`src/rtl/riio_pad_pkg.sv`:
```
// Shared types and reset values for the signal pad controller.
package riio_pad_pkg;

  typedef enum logic [1:0] {
    IN       = 2'd0,
    TURN_OUT = 2'd1,
    OUT      = 2'd2,
    TURN_IN  = 2'd3
  } pad_state_e;

  localparam logic PAD_DO_RST = 1'b0;
  localparam logic PAD_OE_RST = 1'b0;
  localparam logic PAD_IE_RST = 1'b0;

  // {oe, ie} for a given state; only IN and OUT ever enable a buffer.
  function automatic logic [1:0] pad_ctrl_of(input pad_state_e s);
    logic [1:0] oe_ie;
    case (s)
      IN:       oe_ie = 2'b01;
      OUT:      oe_ie = 2'b10;
      TURN_OUT: oe_ie = 2'b00;
      TURN_IN:  oe_ie = 2'b00;
      default:  oe_ie = 2'b00;
    endcase
    return oe_ie;
  endfunction

endpackage

```
`src/rtl/riio_pad_in_filter.sv`:
```
// Pad input path: synchroniser chain, glitch filter, filtered level and edge pulses.
module riio_pad_in_filter
  import riio_pad_pkg::*;
#(
  parameter int SYNC_STAGES = 2,
  parameter int FILT_LEN    = 4,
  parameter int CNT_W       = 4
) (
  input  logic clk,
  input  logic rst_n,
  input  logic i_en,
  input  logic i_pad_di,
  output logic o_level,
  output logic o_rise,
  output logic o_fall
);

  localparam logic [CNT_W-1:0] FILT_LAST = CNT_W'(FILT_LEN - 1);

  logic [SYNC_STAGES-1:0] r_sync;
  logic [CNT_W-1:0]       r_cnt;
  logic                   r_level;
  logic                   r_rise;
  logic                   r_fall;

  logic                   w_sync_out;
  logic [CNT_W-1:0]       w_cnt_nxt;
  logic                   w_level_nxt;
  logic                   w_rise_nxt;
  logic                   w_fall_nxt;

  assign w_sync_out = r_sync[SYNC_STAGES-1];

  // Synchroniser keeps running while disabled so re-entry starts from a fresh sample.
  always_ff @(posedge clk) begin
    if (!rst_n) begin
      r_sync <= {SYNC_STAGES{1'b0}};
    end else begin
      r_sync <= {r_sync[SYNC_STAGES-2:0], i_pad_di};
    end
  end

  // Filter decision: a level change needs FILT_LEN consecutive differing samples.
  always_comb begin
    w_cnt_nxt   = r_cnt;
    w_level_nxt = r_level;
    w_rise_nxt  = 1'b0;
    w_fall_nxt  = 1'b0;
    if (!i_en) begin
      w_cnt_nxt = {CNT_W{1'b0}};
    end else if (w_sync_out != r_level) begin
      if (r_cnt == FILT_LAST) begin
        w_cnt_nxt   = {CNT_W{1'b0}};
        w_level_nxt = ~r_level;
        w_rise_nxt  = ~r_level;
        w_fall_nxt  = r_level;
      end else begin
        w_cnt_nxt = r_cnt + CNT_W'(1);
      end
    end else begin
      w_cnt_nxt = {CNT_W{1'b0}};
    end
  end

  // Filter state and registered level/pulse outputs.
  always_ff @(posedge clk) begin
    if (!rst_n) begin
      r_cnt   <= {CNT_W{1'b0}};
      r_level <= 1'b0;
      r_rise  <= 1'b0;
      r_fall  <= 1'b0;
    end else begin
      r_cnt   <= w_cnt_nxt;
      r_level <= w_level_nxt;
      r_rise  <= w_rise_nxt;
      r_fall  <= w_fall_nxt;
    end
  end

  assign o_level = r_level;
  assign o_rise  = r_rise;
  assign o_fall  = r_fall;

endmodule

```
`src/rtl/riio_sig_pad_ctrl.sv`:
```
// Drive-side controller for one bidirectional pad: direction FSM with turnaround guard,
// tx data register, registered pad controls, and the filtered receive path.
module riio_sig_pad_ctrl
  import riio_pad_pkg::*;
#(
  parameter int SYNC_STAGES = 2,
  parameter int FILT_LEN    = 4,
  parameter int TURN_CYCLES = 2,
  parameter int CNT_W       = 4
) (
  input  logic clk,
  input  logic rst_n,
  input  logic mode_out_i,
  input  logic tx_valid_i,
  input  logic tx_data_i,
  output logic tx_ready_o,
  output logic pad_do_o,
  output logic pad_oe_o,
  output logic pad_ie_o,
  input  logic pad_di_i,
  output logic rx_level_o,
  output logic rx_rise_o,
  output logic rx_fall_o,
  output logic busy_o
);

  localparam logic [CNT_W-1:0] TURN_LAST = CNT_W'(TURN_CYCLES - 1);

  pad_state_e       r_state;
  logic [CNT_W-1:0] r_turn_cnt;
  logic             r_do;
  logic             r_oe;
  logic             r_ie;

  pad_state_e       w_state_nxt;
  logic [CNT_W-1:0] w_turn_cnt_nxt;
  logic             w_do_nxt;
  logic             w_oe_nxt;
  logic             w_ie_nxt;
  logic             w_tx_ready;
  logic             w_filt_en;

  assign w_tx_ready = (r_state == OUT) & mode_out_i;
  assign w_filt_en  = (r_state == IN);

  // Direction FSM; mode_out_i is only looked at in the two settled states.
  always_comb begin
    w_state_nxt    = r_state;
    w_turn_cnt_nxt = r_turn_cnt;
    w_do_nxt       = r_do;
    case (r_state)
      IN: begin
        if (mode_out_i) begin
          w_state_nxt    = TURN_OUT;
          w_turn_cnt_nxt = TURN_LAST;
        end else begin
          w_state_nxt = IN;
        end
      end
      TURN_OUT: begin
        if (r_turn_cnt == {CNT_W{1'b0}}) begin
          w_state_nxt = OUT;
        end else begin
          w_turn_cnt_nxt = r_turn_cnt - CNT_W'(1);
        end
      end
      OUT: begin
        if (tx_valid_i && w_tx_ready) begin
          w_do_nxt = tx_data_i;
        end else begin
          w_do_nxt = r_do;
        end
        if (!mode_out_i) begin
          w_state_nxt    = TURN_IN;
          w_turn_cnt_nxt = TURN_LAST;
        end else begin
          w_state_nxt = OUT;
        end
      end
      TURN_IN: begin
        if (r_turn_cnt == {CNT_W{1'b0}}) begin
          w_state_nxt = IN;
        end else begin
          w_turn_cnt_nxt = r_turn_cnt - CNT_W'(1);
        end
      end
      default: begin
        w_state_nxt    = IN;
        w_turn_cnt_nxt = {CNT_W{1'b0}};
      end
    endcase
    {w_oe_nxt, w_ie_nxt} = pad_ctrl_of(w_state_nxt);
  end

  // Pad controls are registered from the next state so they move with the state change.
  always_ff @(posedge clk) begin
    if (!rst_n) begin
      r_state    <= IN;
      r_turn_cnt <= {CNT_W{1'b0}};
      r_do       <= PAD_DO_RST;
      r_oe       <= PAD_OE_RST;
      r_ie       <= PAD_IE_RST;
    end else begin
      r_state    <= w_state_nxt;
      r_turn_cnt <= w_turn_cnt_nxt;
      r_do       <= w_do_nxt;
      r_oe       <= w_oe_nxt;
      r_ie       <= w_ie_nxt;
    end
  end

  riio_pad_in_filter #(
    .SYNC_STAGES (SYNC_STAGES),
    .FILT_LEN    (FILT_LEN),
    .CNT_W       (CNT_W)
  ) u_in_filter (
    .clk      (clk),
    .rst_n    (rst_n),
    .i_en     (w_filt_en),
    .i_pad_di (pad_di_i),
    .o_level  (rx_level_o),
    .o_rise   (rx_rise_o),
    .o_fall   (rx_fall_o)
  );

  assign tx_ready_o = w_tx_ready;
  assign pad_do_o   = r_do;
  assign pad_oe_o   = r_oe;
  assign pad_ie_o   = r_ie;
  assign busy_o     = (r_state == TURN_OUT) || (r_state == TURN_IN);

endmodule

```
`config.mk`:
```
export PLATFORM = ihp-sg13g2
export DESIGN_NAME = riio_sig_pad_ctrl
export DESIGN_NICKNAME = d
export VERILOG_FILES = /design/src/rtl/riio_pad_pkg.sv /design/src/rtl/riio_pad_in_filter.sv /design/src/rtl/riio_sig_pad_ctrl.sv
export SDC_FILE = /design/constraint.sdc
export NUM_CORES = 1
export LEC_CHECK = 0
export CORE_AREA = 20 20 83 86
export DETAILED_ROUTE_END_ITERATION = 10
export DIE_AREA = 0 0 103 106
export DONT_BUFFER_PORTS = 1
export GPL_TIMING_DRIVEN = 0
export SLEW_MARGIN = 20
export SYNTH_ARGS = -nofsm -noshare
export SYNTH_HDL_FRONTEND = slang
export SYNTH_SLANG_ARGS = --single-unit
```
`constraint.sdc`:
```
create_clock -name clk -period 1 [get_ports clk]
set_input_delay 0.05 -clock clk [delete_from_list [all_inputs] [get_ports clk]]
set_output_delay 0.05 -clock clk [all_outputs]
set_load 0.02 [all_outputs]
```
==> impl_metrics.toml <==
[worst_setup_path]
cp-start-kind = "register"
arrival_ns = 0.96
worst_setup_path_end_kind = "register"
reg2reg_depth = 5
critPathKind = "register to register"
cp.required_ns = 1.06
cp_max_fo = 8

[clock_network]
cts_buffers = 5
clk_pin_slew_worst_paths_ns = 0.06
clock-root-buffer = "buf_2"
tritoncts = "done"
clk_latency_ns = 0.20
clock-sinks = 18
clock_path_buffers = 2
htree_levels = 2
cts_setup_buffers = 0

[drt]
ant_nets = 0
drt-pass1-iter-count = 4
post-route-drc-count = 0
drtIter0Drc = 62
drt_wl_total_um = 2420
routed_via_density = 5.71
vias = 657
post_drt_wl_per_cell_um = 21.0

[place]
io_buffers = 0
dp_hpwl_um = 1800
routabilityCongestion = 0.474

[synthesis]
yosysWarnings = 1
synth_cell_type_count = 23
seq_area_frac_synth = 0.560
ys.flop_type = "dfrbpq_1"
syn_area_per_cell_sq_um = 18.3
ys_ff_latch = 18
netlist_area_sq_um = 1570
synth_cells = 86

[job]
cap_viol_max_count = 0

[die]
ios = 14
die_y_um = 106
core_region_area_sq_um = 3770
die_x_um = 103
die_area_sq_um = 10900
nWellTaps = 0
start_util = 0.417
core.rowCount = 16

[timing]
min_period_ns = 0.899
drv_fanout = 0
tns_ns = 0
setup_violations = 0
finalCritPeriodShare = 0.899
tightest_slew_ns = 0.193
grt_setup_unrepaired = "false"
slew_headroom = 0.923
hold_viol_final = 0
clock_skew_ns = 0.00903
slew_viol_final = 0
max_freq_mhz = 1110

[grt]
first_global_vias = 651
track_usage = 0.0353
grt_pass1_wl_um = 3980
grt_max_degree = 9
antenna_found_initial = 0
grt_overflow_total = 0

[power_and_ir_drop]
power.static_leakage_nw = 128
power.density_nw_per_um2 = 823
max-vdd-ir-drop_uv = 3350

[layout]
fin_nets = 121
final_core_util = 0.485
drive_gt1_frac = 0.104
antenna_cells = 0
syn_to_final_growth_pct = 16.2

[hold_path]
min_path_type = "input port to register"
hold_path_depth = 3

[run_status]
status = "complete, no violations"
## cells in the mapped netlist, drive strengths merged, types with 2 or more instances
cell,instances,area share
nor3,4,0.023
nand2,4,0.018
buf,3,0.029
or2,2,0.012
nand3b,2,0.016
o21ai,4,0.023
and2,7,0.040
nor2b,4,0.023
xnor2,2,0.018
nand4,10,0.069
and3,3,0.024
nor2,7,0.035
inv,3,0.012
nand3,6,0.035
mux2,3,0.035
dfrbpq,18,0.56
xor2,2,0.018
## critical path, cell delays in order, from the launching register on
cell	delay [ns]
dfrbpq_2	0.23
buf_8	0.09
buf_8	0.08
nor2_2	0.08
nand4_1	0.16
nor3_1	0.12
## metrics by stage
step	power (mW)	setup WS [ns]	cell area, sq um	hold slack (ns)	instances
detailed placement	1.23	-0.0352	1720	0.144	106
finish	1.51	0.101	1830	0.0303	115
floorplan	1.19	0.241	1700	0.141	103
global placement	1.22	0.153	1700	0.142	103
global route	1.57	0.0122	1830	0.00788	115
CTS	1.51	0.0122	1810	0.0200	115
## layer usage
layer	wire length (um)	GRT usage	vias to the layer above
Metal5	0	0	-
Metal4	21	0	0
Metal3	992	0.0520	11
Metal2	1410	0.0956	293
Metal1	-	-	353
## placed cells by master, fill, tap and decap left out, types with 2 or more instances in the layout
cell           count
nand3b_1           2
nand2_1            4
dlygate4sd3_1      2
buf_2              5
xor2_1             2
buf_1              3
o21ai_1            4
nand3_1            6
and3_1             2
and2_1             7
nor2_1             6
nor2b_1            4
tiehi             18
nand4_1           10
nor3_1             4
buf_8              2
dfrbpq_1          17
or2_1              2
inv_1              4
mux2_1             3
xnor2_1            2
## layout make-up
cell class,instances,area (sq um)
inverter,3,21.8
clock buffer,5,45.4
fill,227,1940
sequential,18,884
tie,18,131
clock inverter,2,10.9
multi-input combinational,61,622
buffer,3,45.4
timing repair buffer,5,70.8
## worst paths after layout
| path | startpoint | to | slack [ns] |
|---|---|---|---|
| max | r_state[0] | u_in_filter.o_rise | 0.10 |
| min | rst_n | r_turn_cnt[3] | 0.03 |
| max reg2reg | r_state[0] | u_in_filter.o_rise | 0.10 |
| min reg2reg | u_in_filter.r_sync[0] | u_in_filter.r_sync[1] | 0.28 |
## power breakdown
group | internal [mW] | switching [mW] | total, mW
Clock | 0.105 | 0.167 | 0.272
Combinational | 0.0794 | 0.0937 | 0.173
Sequential | 1.02 | 0.0376 | 1.06
Total | 1.21 | 0.298 | 1.51
## cell families (layout without fill, tap and decap cells)
family,after synthesis,count (layout),synth area share
flops,18,18,0.560
xor+xnor,4,4,0.0369
compound gates,5,5,0.0288
simple gates,49,49,0.295
buf+inv,6,18,0.0403
mux,3,3,0.0346
other cells,1,18,0.00461
## state kept, by name (all words and copies together), names as in the netlist
name / flops
r_turn_cnt: 4
u_in_filter.r_cnt: 4
r_state: 2
u_in_filter.r_sync: 2
pad_do_o: 1
pad_ie_o: 1
pad_oe_o: 1
u_in_filter.o_fall: 1
u_in_filter.o_level: 1
u_in_filter.o_rise: 1
## timing repair
action,in CTS,in global routing
hold buffers,2,0
endpoints found under the setup margin,10,8
hold endpoints to repair,3,0
pin swaps,0,4
gates resized for setup,3,3
Power figures use the tool's default switching activity.
